## src/rtl/seq_det_pkg.sv

```systemverilog
// seq_det_pkg: shared limits, default reset pattern and state-width helper for the sequence detector
package seq_det_pkg;
    localparam int SEQ_LEN_MAX = 16;
    localparam logic [SEQ_LEN_MAX-1:0] PATTERN_RST_DEF = 16'b1100;
    function automatic int state_w(input int n);
        return (n > 1) ? $clog2(n) : 1;
    endfunction
endpackage

```

## src/rtl/seq_det_next.sv

```systemverilog
// seq_det_next: combinational KMP-style prefix search giving the match flag and next prefix state
module seq_det_next import seq_det_pkg::*; #(
    parameter int SEQ_LEN = 4,
    localparam int STATE_W = state_w(SEQ_LEN)
) (
    input  logic [SEQ_LEN-1:0] pattern,
    input  logic [STATE_W-1:0] state,
    input  logic               ip,
    input  logic               overlap,
    output logic               hit,
    output logic [STATE_W-1:0] next_state
);
    logic [SEQ_LEN-1:0] pat_rx;
    logic [SEQ_LEN-1:0] seen;
    logic [SEQ_LEN-1:0] window;
    logic               ok;
    int                 idx;
    assign hit = (state == STATE_W'(SEQ_LEN - 1)) && (ip == pattern[0]);
    // pattern in receive order: pat_rx[0] is the first bit on the wire
    always_comb begin
        for (int k = 0; k < SEQ_LEN; k++) pat_rx[k] = pattern[SEQ_LEN-1-k];
    end
    // consumed input as implied by the state: matched prefix followed by the current bit
    always_comb begin
        seen = '0;
        for (int k = 0; k < SEQ_LEN; k++)
            seen[k] = (k < int'(state)) ? pat_rx[k] : ((k == int'(state)) ? ip : 1'b0);
    end
    // longest proper prefix that is a suffix of seen; capping j below SEQ_LEN makes a full
    // match fall back to the pattern's own border, which is exactly the overlap restart point
    always_comb begin
        next_state = '0;
        ok = 1'b0;
        window = '0;
        idx = 0;
        for (int j = 1; j < SEQ_LEN; j++) begin
            idx = int'(state) + 1 - j;
            window = seen >> idx;
            ok = (j <= int'(state) + 1);
            for (int i = 0; i < j; i++) ok = ok && (window[i] == pat_rx[i]);
            if (ok) next_state = STATE_W'(j);
        end
        if (hit && !overlap) next_state = '0;
    end
endmodule

```

## src/rtl/param_seq_detector.sv

```systemverilog
// param_seq_detector: loadable-pattern Mealy serial sequence detector with saturating match counter
module param_seq_detector import seq_det_pkg::*; #(
    parameter int                 SEQ_LEN     = 4,
    parameter logic [SEQ_LEN-1:0] PATTERN_RST = SEQ_LEN'(PATTERN_RST_DEF),
    parameter int                 CNT_W       = 8,
    localparam int                STATE_W     = state_w(SEQ_LEN)
) (
    input  logic               clk,
    input  logic               reset,
    input  logic               en,
    input  logic               ip,
    input  logic               overlap,
    input  logic               load,
    input  logic [SEQ_LEN-1:0] pattern_in,
    input  logic               clr_cnt,
    output logic               op,
    output logic [STATE_W-1:0] state,
    output logic [CNT_W-1:0]   match_count
);
    logic [SEQ_LEN-1:0] pattern;
    logic               hit;
    logic [STATE_W-1:0] next_state;
    if (SEQ_LEN < 2 || SEQ_LEN > SEQ_LEN_MAX) begin : g_bad_len
        $error("SEQ_LEN out of range");
    end
    seq_det_next #(.SEQ_LEN(SEQ_LEN)) u_next (
        .pattern    (pattern),
        .state      (state),
        .ip         (ip),
        .overlap    (overlap),
        .hit        (hit),
        .next_state (next_state)
    );
    assign op = reset && en && !load && hit;
    // pattern and prefix state: reset beats load, load beats a sampled bit
    always_ff @(posedge clk) begin
        if (!reset) begin
            pattern <= PATTERN_RST;
            state   <= '0;
        end else if (load) begin
            pattern <= pattern_in;
            state   <= '0;
        end else if (en) begin
            state   <= next_state;
        end
    end
    // match counter: clear beats increment, and it sticks at all-ones
    always_ff @(posedge clk) begin
        if (!reset || clr_cnt) match_count <= '0;
        else if (op && match_count != '1) match_count <= match_count + 1'b1;
    end
endmodule
```

## config.mk

```make
export PLATFORM = asap7
export DESIGN_NAME = param_seq_detector
export DESIGN_NICKNAME = d
export VERILOG_FILES = /design/src/rtl/seq_det_pkg.sv /design/src/rtl/seq_det_next.sv /design/src/rtl/param_seq_detector.sv
export SDC_FILE = /design/constraint.sdc
export NUM_CORES = 1
export LEC_CHECK = 0
export BUFFER_PORTS_ARGS = -buffer_cell BUFx3_ASAP7_75t_R
export CORE_MARGIN = 2
export CORE_UTILIZATION = 50
export CORNER = BC
export DETAILED_ROUTE_END_ITERATION = 10
export GPL_TIMING_DRIVEN = 1
export PLACE_DENSITY = 0.75
export SYNTH_ARGS = -nofsm -noshare
export SYNTH_HDL_FRONTEND = slang
export SYNTH_SLANG_ARGS = --single-unit
```

## constraint.sdc

```tcl
# times in ps, capacitances in fF
create_clock -name clk -period 565 [get_ports clk]
set_input_delay 56.5 -clock clk [delete_from_list [all_inputs] [get_ports clk]]
set_output_delay 56.5 -clock clk [all_outputs]
set_load 2 [all_outputs]
```

## asap7_excerpts/config.mk

```make
# From asap7/config.mk (excerpt)
# The design's config.mk overrides what is set with ?=.
export DONT_USE_CELLS          = *x1p*_ASAP7* *xp*_ASAP7*
export DONT_USE_CELLS          += SDF* ICG*
export IO_PLACER_H             ?= M4
export IO_PLACER_V             ?= M5
export MIN_ROUTING_LAYER       ?= M2
export MIN_CLK_ROUTING_LAYER   ?= M4
export MAX_ROUTING_LAYER       ?= M7
```

## asap7_excerpts/tech.lef

```lef
# From asap7/lef/asap7_tech_1x_201209.lef (excerpt)
LAYER M2
  TYPE ROUTING ;
  DIRECTION HORIZONTAL ;
  WIDTH 0.018 ;
  PITCH 0.045 0.036 ;
END M2
LAYER M3
  TYPE ROUTING ;
  DIRECTION VERTICAL ;
  PITCH 0.036 ;
  WIDTH 0.018 ;
END M3
LAYER M4
  TYPE ROUTING ;
  DIRECTION HORIZONTAL ;
  PITCH 0.048 ;
  WIDTH 0.024 ;
END M4
LAYER M5
  TYPE ROUTING ;
  DIRECTION VERTICAL ;
  PITCH 0.048 ;
  WIDTH 0.024 ;
END M5
LAYER M6
  TYPE ROUTING ;
  DIRECTION HORIZONTAL ;
  PITCH 0.064 ;
  WIDTH 0.032 ;
END M6
LAYER M7
  TYPE ROUTING ;
  DIRECTION VERTICAL ;
  PITCH 0.064 ;
  WIDTH 0.032 ;
  TYPE ROUTING ;
  DIRECTION VERTICAL ;
END M7
# From asap7/lef/asap7sc7p5t_28_R_1x_220121a.lef (excerpt)
SITE asap7sc7p5t
  CLASS CORE ;
  SIZE 0.054 BY 0.270 ;
END asap7sc7p5t
```

## asap7_excerpts/setRC.tcl

```tcl
# From asap7/setRC.tcl (excerpt)
# kohm/um and fF/um, for estimates until the routed wires are extracted.
set_layer_rc -layer M2 -resistance 4.62311E-02 -capacitance 1.84542E-01
set_layer_rc -layer M3 -resistance 3.63251E-02 -capacitance 1.53955E-01
set_layer_rc -layer M4 -resistance 2.03083E-02 -capacitance 1.89434E-01
set_layer_rc -layer M5 -resistance 1.93005E-02 -capacitance 1.71593E-01
set_layer_rc -layer M6 -resistance 1.18619E-02 -capacitance 1.76146E-01
set_layer_rc -layer M7 -resistance 1.25311E-02 -capacitance 1.47030E-01
set_wire_rc -signal -resistance 3.23151E-02 -capacitance 1.73323E-01
set_wire_rc -clock -resistance 5.13971E-02 -capacitance 1.44549E-01
```

## asap7_excerpts/cells.lib

```liberty
/* Parts of the Liberty data used for synthesis and timing (excerpt, values as in the source).
   Cells: for some kinds of gate, the type with the most total area after synthesis (run 1). It also
   covers part of the worst setup path after synthesis (run 1). Delay tables are given for some arcs
   of that path, cut to the rows and columns near its slews and loads. Where several tables fit an
   arc's edges, the slowest sets its delay; tables that set no delay on this path are left out. All
   files have the units and conditions of the first. Everything else is left out. */
/* asap7/lib/NLDM/asap7sc7p5t_AO_RVT_FF_nldm_211120.lib.gz */
library (asap7sc7p5t_AO_RVT_FF_nldm_211120) {
  delay_model : table_lookup;
  capacitive_load_unit (1,ff);
  leakage_power_unit : "1pW";
  time_unit : "1ps";
  voltage_unit : "1V";
  nom_temperature : 0;
  nom_voltage : 0.77;
  operating_conditions (PVT_0P77V_0C) {
    process : 1;
    temperature : 0;
    voltage : 0.77;
  }
  cell (AO21x1_ASAP7_75t_R) {
    area : 0.08748;
    leakage_power () {
      value : 82.0151;
    }
    pin (Y) {
      direction : output;
      function : "(A1 * A2) + (B)";
      max_capacitance : 46.08;
    }
    pin (A1) {
      direction : input;
      capacitance : 0.620008;
      rise_capacitance : 0.620008;
      fall_capacitance : 0.611597;
    }
    pin (A2) {
      direction : input;
      capacitance : 0.634173;
      rise_capacitance : 0.634173;
      fall_capacitance : 0.634001;
    }
    pin (B) {
      direction : input;
      capacitance : 0.634463;
      rise_capacitance : 0.626818;
      fall_capacitance : 0.634463;
    }
  }
}
/* asap7/lib/NLDM/asap7sc7p5t_INVBUF_RVT_FF_nldm_220122.lib.gz */
library (asap7sc7p5t_INVBUF_RVT_FF_nldm_211120) {
  lu_table_template (delay_template_7x7_x1) {
    variable_1 : input_net_transition;
    variable_2 : total_output_net_capacitance;
  }
  cell (BUFx6f_ASAP7_75t_R) {
    area : 0.1458;
    pin (Y) {
      direction : output;
      function : "A";
      max_capacitance : 184.32;
      timing () {
        related_pin : "A";
        timing_sense : positive_unate;
        timing_type : combinational;
        cell_fall (delay_template_7x7_x1) {
          index_1 ("5, 10, 20");
          index_2 ("2.88, 5.76, 11.52");
          values ( \
            "11.6621, 13.293, 16.0337", \
            "13.3651, 14.9841, 17.745", \
            "16.4406, 18.0847, 20.795" \
          );
        }
      }
    }
    pin (A) {
      direction : input;
      capacitance : 1.33316;
      rise_capacitance : 1.33316;
      fall_capacitance : 1.32962;
    }
  }
  cell (INVx1_ASAP7_75t_R) {
    area : 0.04374;
    leakage_power () {
      value : 32.6162;
    }
    pin (Y) {
      direction : output;
      function : "!A";
      max_capacitance : 46.08;
    }
    pin (A) {
      direction : input;
      capacitance : 0.683716;
      rise_capacitance : 0.683678;
      fall_capacitance : 0.683716;
    }
  }
  cell (INVx8_ASAP7_75t_R) {
    area : 0.1458;
    pin (Y) {
      direction : output;
      function : "!A";
      max_capacitance : 368.64;
      timing () {
        related_pin : "A";
        timing_sense : negative_unate;
        timing_type : combinational;
        cell_rise (delay_template_7x7_x1) {
          index_1 ("5, 10, 20");
          index_2 ("5.76, 11.52");
          values ( \
            "5.28048, 7.30787", \
            "6.68606, 8.97572", \
            "8.6711, 11.6708" \
          );
        }
      }
    }
    pin (A) {
      direction : input;
      capacitance : 5.12139;
      rise_capacitance : 5.12139;
      fall_capacitance : 5.11801;
    }
  }
}
/* asap7/lib/NLDM/asap7sc7p5t_OA_RVT_FF_nldm_211120.lib.gz */
library (asap7sc7p5t_OA_RVT_FF_nldm_211120) {
  lu_table_template (delay_template_7x7_x1) {
    variable_1 : input_net_transition;
    variable_2 : total_output_net_capacitance;
  }
  cell (OA211x2_ASAP7_75t_R) {
    area : 0.11664;
    pin (Y) {
      direction : output;
      function : "(A1 * B * C) + (A2 * B * C)";
      max_capacitance : 92.16;
      timing () {
        related_pin : "A2";
        timing_sense : positive_unate;
        timing_type : combinational;
        cell_rise (delay_template_7x7_x1) {
          index_1 ("5, 10");
          index_2 ("1.44, 2.88, 5.76");
          values ( \
            "18.9111, 21.8162, 26.5838", \
            "20.1129, 22.9737, 27.7527" \
          );
        }
      }
    }
    pin (A1) {
      direction : input;
      capacitance : 0.541166;
      rise_capacitance : 0.536639;
      fall_capacitance : 0.541166;
    }
    pin (A2) {
      direction : input;
      capacitance : 0.570419;
      rise_capacitance : 0.570067;
      fall_capacitance : 0.570419;
    }
    pin (B) {
      direction : input;
      capacitance : 0.437017;
      rise_capacitance : 0.437017;
      fall_capacitance : 0.430291;
    }
    pin (C) {
      direction : input;
      capacitance : 0.447261;
      rise_capacitance : 0.447261;
      fall_capacitance : 0.439142;
    }
  }
}
/* asap7/lib/NLDM/asap7sc7p5t_SIMPLE_RVT_FF_nldm_211120.lib.gz */
library (asap7sc7p5t_SIMPLE_RVT_FF_nldm_250407) {
  lu_table_template (delay_template_7x7) {
    variable_1 : input_net_transition;
    variable_2 : total_output_net_capacitance;
  }
  cell (AND5x2_ASAP7_75t_R) {
    area : 0.2916;
    pin (Y) {
      direction : output;
      function : "(A * B * C * D * E)";
      max_capacitance : 368.64;
      timing () {
        related_pin : "D";
        timing_sense : positive_unate;
        timing_type : combinational;
        cell_rise (delay_template_7x7) {
          index_1 ("5, 10");
          index_2 ("5.76, 11.52");
          values ( \
            "35.7028, 44.7814", \
            "36.7205, 45.7916" \
          );
        }
      }
    }
    pin (A) {
      direction : input;
      capacitance : 1.08663;
      rise_capacitance : 1.08328;
      fall_capacitance : 1.08663;
    }
    pin (B) {
      direction : input;
      capacitance : 1.0386;
      rise_capacitance : 1.0386;
      fall_capacitance : 1.00759;
    }
    pin (C) {
      direction : input;
      capacitance : 1.07039;
      rise_capacitance : 1.07039;
      fall_capacitance : 1.03911;
    }
    pin (D) {
      direction : input;
      capacitance : 1.03709;
      rise_capacitance : 1.03709;
      fall_capacitance : 1.00225;
    }
    pin (E) {
      direction : input;
      capacitance : 1.02537;
      rise_capacitance : 1.02537;
      fall_capacitance : 0.990492;
    }
  }
  cell (NAND2x1_ASAP7_75t_R) {
    area : 0.08748;
    cell_leakage_power : 73.0228;
    leakage_power () {
      value : 73.0228;
    }
    pin (Y) {
      direction : output;
      function : "(!A) + (!B)";
      max_capacitance : 46.08;
    }
    pin (A) {
      direction : input;
      capacitance : 1.07898;
      rise_capacitance : 1.07898;
      fall_capacitance : 1.04531;
    }
    pin (B) {
      direction : input;
      capacitance : 1.08055;
      rise_capacitance : 1.07894;
      fall_capacitance : 1.08055;
    }
  }
  cell (OR5x1_ASAP7_75t_R) {
    area : 0.11664;
    pin (Y) {
      direction : output;
      function : "(A) + (B) + (C) + (D) + (E)";
      max_capacitance : 46.08;
      timing () {
        related_pin : "E";
        timing_sense : positive_unate;
        timing_type : combinational;
        cell_fall (delay_template_7x7) {
          index_1 ("5, 10, 20");
          index_2 ("0.72, 1.44, 2.88");
          values ( \
            "31.5083, 34.6834, 39.835", \
            "32.3439, 35.5111, 40.6736", \
            "33.7983, 36.968, 42.1233" \
          );
        }
      }
    }
    pin (A) {
      direction : input;
      capacitance : 0.56734;
      rise_capacitance : 0.56734;
      fall_capacitance : 0.565436;
    }
    pin (B) {
      direction : input;
      capacitance : 0.522478;
      rise_capacitance : 0.511084;
      fall_capacitance : 0.522478;
    }
    pin (C) {
      direction : input;
      capacitance : 0.520474;
      rise_capacitance : 0.508527;
      fall_capacitance : 0.520474;
    }
    pin (D) {
      direction : input;
      capacitance : 0.52088;
      rise_capacitance : 0.508005;
      fall_capacitance : 0.52088;
    }
    pin (E) {
      direction : input;
      capacitance : 0.561649;
      rise_capacitance : 0.547954;
      fall_capacitance : 0.561649;
    }
  }
  cell (XNOR2x1_ASAP7_75t_R) {
    area : 0.17496;
    pin (Y) {
      direction : output;
      function : "(A * B) + (!A * !B)";
      max_capacitance : 46.08;
      timing () {
        related_pin : "B";
        timing_sense : positive_unate;
        timing_type : combinational;
        when : "A";
        cell_fall (delay_template_7x7) {
          index_1 ("5, 10, 20");
          index_2 ("0.72, 1.44, 2.88");
          values ( \
            "12.7984, 14.541, 17.7088", \
            "14.4769, 16.2106, 19.374", \
            "17.4439, 19.1772, 22.3421" \
          );
        }
      }
    }
    pin (A) {
      direction : input;
      capacitance : 1.68122;
      rise_capacitance : 1.63658;
      fall_capacitance : 1.68122;
    }
    pin (B) {
      direction : input;
      capacitance : 1.69924;
      rise_capacitance : 1.68495;
      fall_capacitance : 1.69924;
    }
  }
}
/* asap7/lib/NLDM/asap7sc7p5t_SEQ_RVT_FF_nldm_220123.lib */
library (asap7sc7p5t_SEQ_RVT_FF_nldm_220123) {
  cell (DFFHQNx1_ASAP7_75t_R) {
    area : 0.2916;
    leakage_power () {
      value : 150.698;
    }
    pin (QN) {
      direction : output;
      function : "IQN";
      max_capacitance : 46.08;
    }
    pin (CLK) {
      direction : input;
      capacitance : 0.52201;
      rise_capacitance : 0.517449;
      fall_capacitance : 0.52201;
    }
    pin (D) {
      direction : input;
      capacitance : 0.62135;
      rise_capacitance : 0.62135;
      fall_capacitance : 0.619256;
    }
    ff (IQN,IQNN) {
      clocked_on : "CLK";
      next_state : "!D";
    }
  }
}
```

# After elaboration in Yosys (flattened, before gate mapping)
# Cells that the tools add are included.
# word_totals
elab_cells	59
input_bits	11
register_bits	14
output_inout_bits	11
# op_classes
mux	11
reduce_logical	18
n_addsub	5
shift	3
magnitude_cmp	6
n_eq_ne	12
n_bitwise	1
# ops
operator	n
$le A3 B32 Y1 const A	2
$sub A32 B3 Y32 const B	2
$le A2 B32 Y1 const A	1
$shr A4 B32 Y1	1
$shr A4 B32 Y2	1
$shr A4 B32 Y3	1
$sub A32 B2 Y32 const B	1
$logic_and A1 B1 Y1	12
$add A8 B1 Y8 const B	1
$mux W1	8
$ne A8 B8 Y1 const B	1
$eq A1 B1 Y1	7
$mux W2	3
$eq A2 B2 Y1 const A	2
$lt A1 B2 Y1 const A	2
$add A2 B1 Y3 const B	1
$logic_not A1 Y1	3
$eq A1 B2 Y1 const A	1
$eq A2 B2 Y1 const B	1
$logic_not A2 Y1	1
$lt A2 B2 Y1 const A	1
$reduce_or A2 Y1	1
$logic_or A1 B1 Y1	1
$not A1 Y1	1

# Depth between registers and ports, before layout
# Gate-level depths: netlist (run 1).
# depth
ltp_word	10
depth_mapped	7
mapped_depth_nobuf	5

# Hierarchy
# From an unflattened synthesis (run 1), not the netlist that was laid out.
# unflattened
cells_unflattened	111
area_unflattened_um2	13.005
# by_module_without_submodules
mod	cells_per_inst	seq_area_each_um2	instances	area_each_um2
param_seq_detector	82	4.082	1	9.871
seq_det_next	29	0.000	1	3.135

# Worst setup path before layout (run 1)
# OpenSTA, ideal clock, no wires.
# synth_path
kind	in2reg
from	input port ip
to	register match_count[6]
required_ps	549.8
path_stages	7
setup_time_ps	15.2
n_path_buf	2
slack_ps	355.4
t_arrival_ps	194.5
cell_sequence	BUFx6f XNOR2x1 OR5x1 BUFx6f INVx8 AND5x2 OA211x2
# synth_via
elab_chain_cells	4
# synth_rtl
element	line	rtl
from (decl)	param_seq_detector.sv:11	input logic ip,
$eq A1 B1 Y1	seq_det_next.sv:18	assign hit = (state == STATE_W'(SEQ_LEN - 1)) && (ip == pattern[0]);
$logic_and A1 B1 Y1	seq_det_next.sv:18	
$logic_and A1 B1 Y1	param_seq_detector.sv:34	assign op = reset && en && !load && hit;
net op	param_seq_detector.sv:16	output logic op,
$logic_and A1 B1 Y1	param_seq_detector.sv:50	else if (op && match_count != '1) match_count <= match_count + 1'b1;
to (signal assigned)	param_seq_detector.sv:50	
to (decl)	param_seq_detector.sv:18	output logic [CNT_W-1:0] match_count
# The timed path passes the listed nets, and every way through them passes these cells.
# A chain may end at the register's enable or synchronous reset.

# Final worst setup path (run 1)
# layout_path
from	register state[0]
to	output port op
# layout_via
elab_chain_cells	3
# layout_rtl
element	line	rtl
from (decl)	param_seq_detector.sv:17	output logic [STATE_W-1:0] state,
from (signal assigned)	param_seq_detector.sv:44	state <= next_state;
$eq A2 B2 Y1	seq_det_next.sv:18	
$logic_and A1 B1 Y1	seq_det_next.sv:18	
$logic_and A1 B1 Y1	param_seq_detector.sv:34	
to (decl)	param_seq_detector.sv:16	
# Every way passes these cells.

# The excerpt's cells in the synthesized netlist (run 1)
# synth_cells_by_type
cell	n	area_um2
DFFHQNx1	14	4.082
NAND2x1	9	0.787
INVx1	15	0.656
AO21x1	7	0.612
OA211x2	5	0.583
BUFx6f	3	0.437
AND5x2	1	0.292
OR5x1	2	0.233
XNOR2x1	1	0.175
INVx8	1	0.146
types not in the excerpt (18)	45	4.855
total	103	12.860

# Slew, load and delay along the worst setup path after synthesis (run 1)
# OpenSTA, ideal clock, no wires.
# synth_launch
kind	in2reg
port_arrival_ps	56.5
# synth_path_arcs
cell	pins	edges	input_transition_ps	fanout	output_load_fF	cell_delay_ps	out_arrival_ps
BUFx6f	A to Y	fall to fall	0.0	10	9.63	13.4	69.9
XNOR2x1	B to Y	fall to fall	11.5	2	1.21	16.1	86.0
OR5x1	E to Y	fall to fall	11.9	1	1.33	35.3	121.3
BUFx6f	A to Y	fall to fall	14.7	9	11.29	19.1	140.4
INVx8	A to Y	fall to rise	13.1	6	5.83	7.3	147.8
AND5x2	D to Y	rise to rise	8.5	1	0.57	28.2	176.0
OA211x2	A2 to Y	rise to rise	9.9	1	0.62	18.5	194.5
# synth_path_end
t_arrival_ps	194.5
required_ps	549.8
slack_ps	355.4

==> results.md, run 1 <==
| Stage | Parameter | Value |
| --- | --- | --- |
| status | Status | finished, final reports clean |
| synth | Cell variety after synth | 28 |
| synth | Total of flip-flops plus latches after synthesis | 14 |
| final layout | Fraction of final layout cells sized beyond drive strength 1 | 38.02% |
| clocking | Clock Tree Buf Depth | 2 |
| synth | Top cells by area, synth | DFFHQNx1 (32%), NAND2x1 (6.1%), INVx1 (5.1%), AO21x1 (4.8%), OA211x2 (4.5%) |
| clocking | Number of clock sinks | 14 |
| clocking | Buffer count from post-CTS setup fixing | 0 |
| floorplanning | # rows | 18 |
| timing | Share of the clock period used by the worst path after layout | 48.29% |
| clocking | Number of gates given a new drive strength after cts | 0 |
| setup path | Endpoint required time on the critical path | 508 ps |
| route | Average wire per standard cell | 1.490 um |
| clocking | Cell at the root of the clock tree | BUFx2 |
| floorplanning | Floorplan die width | 9.071 um |
| floorplanning | Core area | 24.14 um2 |
| timing | Setup repair after global routing missed its margin | false |
| floorplanning | Total die area | 82.28 um2 |
| clocking | H-tree level count | 1 |
| global route | Maximum number of pins on one net before global-route repair | 11 |
| route | M2 Wirelength | 84 um |
| timing | Rel. slew slack | 75.09% |
| final layout | Number of standard cells in the layout, taps in and fillers out | 157 |
| global route | Global-route track usage on M4 | 2.294% |
| final layout | Area added between synthesis and finish | 19.04% |
| power | P_leak | 9.830 nW |
| synth | Area fraction of the dominant cell type after synthesis | 31.75% |
| route | Average via count per standard cell | 6.057 |
| timing | Number of endpoints with negative hold slack in the final report | 0 |
| final layout | N_diodes | 0 |
| setup path | Crit path launch type | register |
| route | First-pass DRT Iterations | 2 |
| timing | Achievable frequency | 3.665 GHz |
| setup path | Kind of cell adding the most delay to the critical path | simple AND/OR/NAND/NOR gates |
| clocking | TritonCTS clock tree | built |
| global route | GRT Resource Usage Total | 3.540% |
| setup path | Max stage delay cell, worst path | OR5x1 |
| final layout | # nets final | 134 |
| route | M4 layer wire length in the routed design | 26 um |
| timing | Accumulated negative setup slack | 0 ps |
| setup path | Biggest fanout along the worst timing path | 9 |
| timing | Final-report max-slew violation count | 0 |
| timing | Final setup violation count | 0 |
| setup path | Critical path buffer and inverter count | 2 |
| route | M3 wire length | 103 um |
| hold path | Path category of the worst min-delay check | register to register |
| route | 1st-iter DRT viols | 27 |
| route | Remaining DRCs | 0 |
| synth | Cells after Synth | 103 |
| setup path | Data arrival at the endpoint of the critical path | 216 ps |
| synth | Post-synth design cell area | 12.86 um2 |
| global route | Total congestion overflow after global routing | 0 |
| floorplanning | Die Y-Extent | 9.071 um |
| clocking | Total clock buffers created by CTS | 3 |
| final layout | Core Util, Final | 63.41% |
| synth | Total of warnings raised by yosys | 1 |
| setup path | Critical Path Sink Type | output pin |
| setup path | Critical path cell sequence | OR2x6 -> OR5x1 -> INVx8 -> BUFx3 |
| global route | Number of global-route vias before repair | 834 |
| place | Buffers on Ports | 21 |
| place | Dpl cells | 154 |
| final layout | Most common library cell in the layout ignoring fill and taps | BUFx3 |
| floorplanning | Number of top-level pins | 22 |
| global route | Gr busiest metal | M2 |
| route | Number of vias after detailed routing | 951 |
| global route | M3 Resource Use GR | 6.240% |
| setup path | Worst stage delay on the critical path | 64 ps |
| final layout | Highest-count cells in the layout ignoring fill and taps | BUFx3 (21), INVx1 (15), DFFHQNx1 (14) |
| setup path | Critical setup path kind | register to output pin |
| synth | Post-synthesis cell type with the largest combined area | DFFHQNx1 |
| timing | Final critical-path required period | 272.9 ps |
| clocking | Hold Buf Count CTS | 0 |
| route | Routed Antenna Nets | 0 |
| place | DPL Wire Length | 196.4 um |
| power | Peak supply drop | 1.718 mV |
| place | GP Congestion | 0.5060 |
| power | Pwr Density | 4512 mW/mm2 |
| floorplanning | Initial cell density of the core | 53.26% |
| synth | Total nets after synthesis | 114 |
| global route | Global-route wire length before repair | 371 um |
| run | Max-cap violations | 0 |
| clocking | Clock-pin slew of the registers on the worst-case setup and hold paths | 17 ps |
| clocking | Clock latency on the worst-skew pair | 31 ps |
| timing | Slew at the pin closest to its max-slew limit | 79.71 ps |
| synth | Post-synthesis sequential area ratio | 31.75% |
| route | Total wire length after detailed routing | 234 um |
| timing | Clk_skew | 1.525 ps |
| synth | Average cell area after synthesis | 0.1249 um2 |
| global route | M2 track utilization from global routing | 7.007% |
==> area by class of cell <==
class	count	area (um2)
Inverter	17	0.8602
Sequential cell	14	4.082
Multi-Input combinational cell	66	7.261
Clock buffer	3	0.2187
Fill cell	132	8.835
Tap cell	36	1.050
Timing Repair Buffer	21	1.837
==> per-stage QoR <==
step | hold WS, ps | setup WS [ps] | total power, W | cell area (um2)
detailed placement | 39.10 | 318.0 | 0.00005209 | 15.09
floorplan | 37.49 | 355.4 | 0.00004994 | 12.86
CTS | 39.22 | 294.1 | 0.00006948 | 15.31
global route | 40.30 | 286.7 | 0.00007079 | 15.31
global placement | 38.95 | 318.6 | 0.00005196 | 15.09
finish | 39.01 | 292.1 | 0.00006907 | 15.31
==> routing by layer <==
layer,part of all wire [%],up-vias
M7,0,-
M6,0,0
M5,8.1,0
M4,11,18
M3,44,63
M2,36,476
M1,-,394
==> sequential cells by signal, summed over array words and instances, names as in the netlist <==
name,count
pattern,4
state,2
match_count,8
==> synth_stat cells (all sizes together) <==
master	count
OR2	3
INV	17
OAI21	5
AND5	1
XOR2	3
AO33	1
NAND2	9
NOR3	2
XNOR2	1
AO21	7
OR5	2
OA21	4
AND4	2
BUF	6
AOI211	1
AND2	2
DFFHQN	14
OR4	4
OA211	5
AND3	5
OR3	6
AOI21	1
AO32	2
==> report_power, final <==
group	internal, W	switching [W]
clock network	0.00000721	0.0000111
registers	0.0000381	0.00000185
logic	0.00000643	0.00000435
total	0.0000518	0.0000173
==> worst register-to-register path, delay by kind of cell, from the launching register on <==
kind | cells | stage delay (ps)
DFF | 1 | 58
and+or+nand+nor | 3 | 126
buffers and inverters | 1 | 15
AOI/OAI and AO/OA | 1 | 19
==> cells by family after synthesis <==
| family | synth area share (%) |
|---|---|
| AO/OA/AOI/OAI | 22.22 |
| XOR/XNOR | 5.102 |
| buffers and inverters | 11.79 |
| flip-flops | 31.75 |
| AND/OR/NAND/NOR | 29.14 |
==> final timing paths <==
check	cells after the start	end	startpoint	slack, ps
setup reg to reg	5	match_count[6]$_SDFFE_PP0P_	state[0]$_SDFFE_PP0P_	341
hold / removal	1	match_count[7]$_SDFFE_PP0P_	match_count[7]$_SDFFE_PP0P_	39
hold reg to reg	1	match_count[7]$_SDFFE_PP0P_	match_count[7]$_SDFFE_PP0P_	39
setup / recovery	4	op	state[0]$_SDFFE_PP0P_	292
No activity file was read; power rests on OpenSTA's default activity.
==> inputs of run 2 (changes only) <==
--- a/config.mk
+++ b/config.mk
@@ -7,11 +7,11 @@
 export LEC_CHECK = 0
 export BUFFER_PORTS_ARGS = -buffer_cell BUFx3_ASAP7_75t_R
 export CORE_MARGIN = 2
-export CORE_UTILIZATION = 50
+export CORE_UTILIZATION = 48
 export CORNER = BC
 export DETAILED_ROUTE_END_ITERATION = 10
 export GPL_TIMING_DRIVEN = 1
-export PLACE_DENSITY = 0.75
+export PLACE_DENSITY = 0.76
 export SYNTH_ARGS = -nofsm -noshare
 export SYNTH_HDL_FRONTEND = slang
 export SYNTH_SLANG_ARGS = --single-unit
==> constraint.sdc (replaced) <==
# times in ps, capacitances in fF
create_clock -name clk -period 220 [get_ports clk]
set_input_delay 22 -clock clk [delete_from_list [all_inputs] [get_ports clk]]
set_output_delay 22 -clock clk [all_outputs]
set_load 2 [all_outputs]
==> results.md, run 2 (synthesized netlist as in run 1, its figures left out) <==
| Stage | Parameter | Value | Delta |
| --- | --- | --- | --- |
| power | Sw Share | 24.95% | was 25.05% |
| clocking | Clock-pin slew of the registers on the worst-case setup and hold paths | 17 ps | about the same |
| final layout | Area added between synthesis and finish | 21.76% | was 19.04% |
| place | DPL Wire Length | 218.9 um | was 196.4 um |
| place | Buffers on Ports | 21 | unchanged |
| floorplanning | Die Y-Extent | 9.175 um | was 9.071 um |
| status | Status | finished, final reports clean | unchanged |
| timing | Number of endpoints with negative hold slack in the final report | 0 | unchanged |
| setup path | Crit path launch type | register | unchanged |
| timing | Rel. slew slack | 77.71% | was 75.09% |
| final layout | Highest-count cells in the layout ignoring fill and taps | BUFx3 (25), INVx1 (15), DFFHQNx1 (14) | was BUFx3 (21), INVx1 (15), DFFHQNx1 (14) |
| floorplanning | # rows | 18 | unchanged |
| route | M2 Wirelength | 106 um | was 84 um |
| timing | Accumulated negative setup slack | 0 ps | unchanged |
| final layout | Registers with the most flip-flops | match_count (8), pattern (4), state (2) | unchanged |
| floorplanning | Floorplan die width | 9.175 um | was 9.071 um |
| final layout | Number of flip-flops in the largest register | 8 | unchanged |
| timing | Achievable frequency | 4.744 GHz |  |
| power | Pwr Density | 11400 mW/mm2 | was 4512 mW/mm2 |
| setup path | Endpoint required time on the critical path | 198 ps | was 508 ps |
| setup path | Max stage delay cell, worst path | OR5x1 | unchanged |
| route | Total wire length after detailed routing | 261 um | was 234 um |
| place | GP Congestion | 0.5033 | was 0.5060 |
| floorplanning | Core area | 24.67 um2 | was 24.14 um2 |
| clocking | H-tree level count | 1 | unchanged |
| power | Total design power | 0.0001784 W | was 0.00006907 W |
| final layout | N_diodes | 0 | unchanged |
| clocking | Clock Tree Buf Depth | 2 | unchanged |
| global route | Total congestion overflow after global routing | 0 | unchanged |
| timing | Slew at the pin closest to its max-slew limit | 71.33 ps | was 79.71 ps |
| final layout | # nets final | 138 | was 134 |
| setup path | Biggest fanout along the worst timing path | 8 | was 9 |
| clocking | Cell at the root of the clock tree | BUFx2 | unchanged |
| setup path | Critical Path Sink Type | output pin | unchanged |
| final layout | Number of standard cells in the layout, taps in and fillers out | 161 | was 157 |
| route | Number of vias after detailed routing | 995 | was 951 |
| clocking | Number of clock sinks | 14 | unchanged |
| power | Peak supply drop | 5.248 mV | was 1.718 mV |
| setup path | Critical setup path kind | register to output pin | unchanged |
| power | Comb power frac | 16.9% | was 15.6% |
| setup path | Kind of cell adding the most delay to the critical path | simple AND/OR/NAND/NOR gates | unchanged |
| clocking | Number of gates given a new drive strength after cts | 0 | unchanged |
| setup path | Crit path launch | pattern[0]$_SDFFE_PN0P_ | was state[0]$_SDFFE_PP0P_ |
| timing | Setup repair after global routing missed its margin | false | unchanged |
| route | M4 layer wire length in the routed design | 20 um | was 26 um |
| clocking | Clock latency on the worst-skew pair | 30 ps | was 31 ps |
| final layout | Fraction of final layout cells sized beyond drive strength 1 | 40.00% | was 38.02% |
| clocking | Hold Buf Count CTS | 0 | unchanged |
| power | Part of the power in the clock network | 26.1% | was 26.5% |
| global route | GRT Resource Usage Total | 3.853% | was 3.540% |
| timing | Final-report max-slew violation count | 0 | unchanged |
| route | Routed Antenna Nets | 0 | unchanged |
| final layout | Core Util, Final | 63.48% | was 63.41% |
| floorplanning | Total die area | 84.18 um2 | was 82.28 um2 |
| global route | Number of global-route vias before repair | 921 | was 834 |
| route | Average wire per standard cell | 1.621 um | was 1.490 um |
| final layout | Register ranked first by flip-flop count | match_count | unchanged |
| floorplanning | Initial cell density of the core | 52.13% | was 53.26% |
| route | First-pass DRT Iterations | 2 | unchanged |
| setup path | Critical path buffer and inverter count | 2 | unchanged |
| timing | Share of the clock period used by the worst path after layout | 95.81% |  |
| clocking | TritonCTS clock tree | built | unchanged |
| clocking | Buffer count from post-CTS setup fixing | 0 | unchanged |
| timing | Final setup violation count | 0 | unchanged |
| hold path | Start point of the worst min-delay path | pattern_in[1] | was match_count[7]$_SDFFE_PP0P_ |
| route | Average via count per standard cell | 6.180 | was 6.057 |
| setup path | Worst stage delay on the critical path | 63 ps | was 64 ps |
| timing | Hold Slack | 9.232 ps | was 39.01 ps |
| route | M3 wire length | 126 um | was 103 um |
| floorplanning | Number of top-level pins | 22 | unchanged |
| timing | Clk_skew | 1.775 ps | was 1.525 ps |
| power | Register share of total power | 57.1% | was 57.9% |
| run | Max-cap violations | 0 | unchanged |
| timing | Final critical-path required period | 210.8 ps |  |
| global route | Maximum number of pins on one net before global-route repair | 10 | was 11 |
| place | Dpl cells | 158 | was 154 |
| power | Internal portion of total power | 0.0001339 W | was 0.00005176 W |
| clocking | Total clock buffers created by CTS | 3 | unchanged |
| power | Reported net switching power | 0.00004453 W | was 0.00001730 W |
| setup path | R2r startpoint | pattern[0]$_SDFFE_PN0P_ | was state[0]$_SDFFE_PP0P_ |
| route | 1st-iter DRT viols | 39 | was 27 |
| hold path | Path category of the worst min-delay check | primary input to register | was register to register |
| route | Remaining DRCs | 0 | unchanged |
| setup path | Critical path cell sequence | XNOR2x1 -> OR5x1 -> INVx8 -> BUFx3 | was OR2x6 -> OR5x1 -> INVx8 -> BUFx3 |
| power | P_leak | 10.34 nW | was 9.830 nW |
| setup path | Data arrival at the endpoint of the critical path | 189 ps | was 216 ps |
| global route | Global-route wire length before repair | 430 um | was 371 um |
| final layout | Most common library cell in the layout ignoring fill and taps | BUFx3 | unchanged |
| setup path | Worst setup slack for register-to-register paths | 21 ps | was 341 ps |
==> run 2: cell types whose count changed in the layout (fill, tap and decap cells not counted), sizes merged <==
cell  change
BUF       +4
==> run 2: stage by stage <==
stage | cell area, um2 | worst slack [ps]
2_1_floorplan | 12.86 | 27.17
3_3_place_gp | 15.44 | 20.94
3_5_place_dp | 15.44 | 19.36
4_1_cts | 15.66 | 9.847
5_1_grt | 15.66 | 4.427
6_report | 15.66 | 9.228
==> run 2: power groups by stage <==
| stage | Clock (W) | Combinational (W) | Sequential [W] |
|---|---|---|---|
| global route | 0.0000491 | 0.0000313 | 0.000102 |
| CTS | 0.0000471 | 0.0000300 | 0.000102 |
| global placement | 0 | 0.0000295 | 0.000105 |
| floorplan | 0 | 0.0000258 | 0.000102 |
| detailed placement | 0 | 0.0000299 | 0.000105 |
| finish | 0.0000465 | 0.0000301 | 0.000102 |
==> run 2: cell type report <==
| cell class | count | area [um2] |
|---|---|---|
| clock buffers | 3 | 0.2187 |
| fillers | 136 | 9.010 |
| inverters | 17 | 0.8602 |
| multi-input cells | 66 | 7.261 |
| flip-flops and latches | 14 | 4.082 |
| well taps | 36 | 1.050 |
| repair buffers | 25 | 2.187 |
==> run 2: worst paths after layout <==
kind / to / cells past startpoint
max reg2reg: match_count[7]$_SDFFE_PP0P_ / 5
min: pattern[1]$_SDFFE_PN0P_ / 2
max: op / 4
min reg2reg: match_count[7]$_SDFFE_PP0P_ / 1
==> run 2: routing by layer <==
metal | GRT usage, % | part of all wire [%]
M2 | 8.323 | 41
M3 | 7.036 | 48
M4 | 2.314 | 7.7
M5 | 1.099 | 2.7
M6 | 0 | 0
M7 | 0 | 0
==> inputs of run 3 (changes only) <==
--- a/config.mk
+++ b/config.mk
@@ -7,11 +7,11 @@
 export LEC_CHECK = 0
 export BUFFER_PORTS_ARGS = -buffer_cell BUFx3_ASAP7_75t_R
 export CORE_MARGIN = 2
-export CORE_UTILIZATION = 48
+export CORE_UTILIZATION = 50
 export CORNER = BC
 export DETAILED_ROUTE_END_ITERATION = 10
 export GPL_TIMING_DRIVEN = 1
-export PLACE_DENSITY = 0.76
+export PLACE_DENSITY = 0.75
 export SYNTH_ARGS = -nofsm -noshare
 export SYNTH_HDL_FRONTEND = slang
 export SYNTH_SLANG_ARGS = --single-unit
==> constraint.sdc (replaced) <==
# times in ps, capacitances in fF
create_clock -name clk -period 270 [get_ports clk]
set_input_delay 27 -clock clk [delete_from_list [all_inputs] [get_ports clk]]
set_output_delay 27 -clock clk [all_outputs]
set_load 2 [all_outputs]
==> results.md, run 3 (synthesized netlist as in run 1, its figures left out) <==
| Stage | Parameter | Value | Delta |
| --- | --- | --- | --- |
| status | Status | finished, final reports clean | unchanged |
| global route | Maximum number of pins on one net before global-route repair | 11 | was 10 |
| timing | Setup repair after global routing missed its margin | false | unchanged |
| floorplanning | Floorplan die width | 9.071 um | was 9.175 um |
| final layout | Registers with the most flip-flops | match_count (8), pattern (4), state (2) | unchanged |
| timing | Slew at the pin closest to its max-slew limit | 77.38 ps | was 71.33 ps |
| power | Peak supply drop | 3.457 mV | was 5.248 mV |
| final layout | # nets final | 135 | was 138 |
| place | GP Congestion | 0.5112 | was 0.5033 |
| timing | Final setup violation count | 0 | unchanged |
| place | DPL Wire Length | 202.3 um | was 218.9 um |
| final layout | Number of standard cells in the layout, taps in and fillers out | 158 | was 161 |
| final layout | Highest-count cells in the layout ignoring fill and taps | BUFx3 (22), INVx1 (15), DFFHQNx1 (14) | was BUFx3 (25), INVx1 (15), DFFHQNx1 (14) |
| final layout | Register ranked first by flip-flop count | match_count | unchanged |
| clocking | Clock Tree Buf Depth | 2 | unchanged |
| floorplanning | Number of top-level pins | 22 | unchanged |
| timing | Accumulated negative setup slack | 0 ps | unchanged |
| setup path | Critical setup path kind | register to output pin | unchanged |
| global route | Total congestion overflow after global routing | 0 | unchanged |
| timing | Share of the clock period used by the worst path after layout | 85.18% |  |
| clocking | Clock-pin slew of the registers on the worst-case setup and hold paths | 17 ps | about the same |
| clocking | TritonCTS clock tree | built | unchanged |
| global route | Global-route wire length before repair | 397 um | was 430 um |
| clocking | H-tree level count | 1 | unchanged |
| floorplanning | Initial cell density of the core | 53.26% | was 52.13% |
| setup path | Crit path launch | state[1]$_SDFFE_PP0P_ | was pattern[0]$_SDFFE_PN0P_ |
| clocking | Cell at the root of the clock tree | BUFx2 | unchanged |
| route | Average wire per standard cell | 1.551 um | was 1.621 um |
| route | Total wire length after detailed routing | 245 um | was 261 um |
| setup path | R2r startpoint | state[1]$_SDFFE_PP0P_ | was pattern[0]$_SDFFE_PN0P_ |
| final layout | Most common library cell in the layout ignoring fill and taps | BUFx3 | unchanged |
| power | P_leak | 9.963 nW | was 10.34 nW |
| final layout | N_diodes | 0 | unchanged |
| setup path | Biggest fanout along the worst timing path | 9 | was 8 |
| run | Max-cap violations | 0 | unchanged |
| timing | Achievable frequency | 4.348 GHz |  |
| clocking | Buffer count from post-CTS setup fixing | 0 | unchanged |
| floorplanning | # rows | 18 | unchanged |
| timing | Number of endpoints with negative hold slack in the final report | 0 | unchanged |
| clocking | Number of clock sinks | 14 | unchanged |
| power | Pwr Density | 9476 mW/mm2 | was 11400 mW/mm2 |
| route | Remaining DRCs | 0 | unchanged |
| place | Dpl cells | 155 | was 158 |
| floorplanning | Core area | 24.14 um2 | was 24.67 um2 |
| setup path | Data arrival at the endpoint of the critical path | 203 ps | was 189 ps |
| clocking | Hold Buf Count CTS | 0 | unchanged |
| route | Routed Antenna Nets | 0 | unchanged |
| place | Buffers on Ports | 21 | unchanged |
| final layout | Area added between synthesis and finish | 19.72% | was 21.76% |
| final layout | Number of flip-flops in the largest register | 8 | unchanged |
| clocking | Total clock buffers created by CTS | 3 | unchanged |
| timing | Final critical-path required period | 230.0 ps |  |
| setup path | Endpoint required time on the critical path | 243 ps | was 198 ps |
| clocking | Number of gates given a new drive strength after cts | 0 | unchanged |
| final layout | Filler cell count | 140 | was 136 |
| route | 1st-iter DRT viols | 10 | was 39 |
| final layout | Fraction of final layout cells sized beyond drive strength 1 | 38.52% | was 40.00% |
| timing | Clk_skew | 2.403 ps | was 1.775 ps |
| timing | Rel. slew slack | 75.82% | was 77.71% |
| timing | Final-report max-slew violation count | 0 | unchanged |
| floorplanning | Die Y-Extent | 9.071 um | was 9.175 um |
| route | Number of vias after detailed routing | 985 | was 995 |
| hold path | Path category of the worst min-delay check | primary input to register | unchanged |
| setup path | Crit path launch type | register | unchanged |
| route | First-pass DRT Iterations | 2 | unchanged |
| global route | Number of global-route vias before repair | 889 | was 921 |
| floorplanning | Total die area | 82.28 um2 | was 84.18 um2 |
| global route | GRT Resource Usage Total | 3.787% | was 3.853% |
| clocking | Clock latency on the worst-skew pair | 31 ps | was 30 ps |
| hold path | Start point of the worst min-delay path | pattern_in[1] | unchanged |
| route | Average via count per standard cell | 6.234 | was 6.180 |
| setup path | Critical Path Sink Type | output pin | unchanged |
-- run 3: changes by cell type in the layout (fill, tap and decap cells not counted) --
cell | previous run | this run
BUFx3 | 25 | 22
-- run 3: area by class of cell --
type	instances	area, um2	share of cell area, %
well taps	36	1.050	6.818
flip-flops and latches	14	4.082	26.52
multi-input cells	66	7.261	47.16
clock buffers	3	0.2187	1.420
inverters	17	0.8602	5.587
repair buffers	22	1.925	12.50
-- run 3: power by group --
part,internal [W],switching (W)
combinational,0.0000138,0.00000981
clock,0.0000151,0.0000241
sequential,0.0000797,0.00000335
total,0.000109,0.0000373
-- run 3: worst paths after layout --
check                           depth (start not counted)                     endpoint  slack, ps
worst max-delay path                                    4                           op         40
worst min-delay path                                    2      pattern[1]$_SDFFE_PN0P_         14
worst max register to register                          5  match_count[6]$_SDFFE_PP0P_         59
worst min register to register                          1  match_count[7]$_SDFFE_PP0P_         39
-- run 3: routing by layer --
layer | wire length [um] | vias up | part of all wire [%] | GRT usage, %
M1 | - | 396 | - | -
M2 | 86 | 512 | 35 | 7.764
M3 | 116 | 58 | 47 | 6.664
M4 | 23 | 19 | 9.4 | 2.090
M5 | 19 | 0 | 7.8 | 2.169
M6 | 0 | 0 | 0 | 0
M7 | 0 | - | 0 | 0
-- run 3: through the flow --
step                utilization, %  total power [W]  hold WS [ps]  setup slack, ps  instance area (um2)
finish                       63.77        0.0001459         14.12            40.02                15.40
global route                 63.77        0.0001489         13.05            33.60                15.40
CTS                          63.77        0.0001459         14.05            39.09                15.40
detailed placement           62.86        0.0001095         39.26            55.20                15.18
global placement             62.86        0.0001092         39.23            57.00                15.18
floorplan                        -        0.0001045         30.62            77.17                12.86
-- run 3: worst max-delay path, stage by stage (launching register included) --
cell      delay, ps
DFFHQNx1         52
OR2x6            25
OR5x1            64
INVx8            14
BUFx3            16
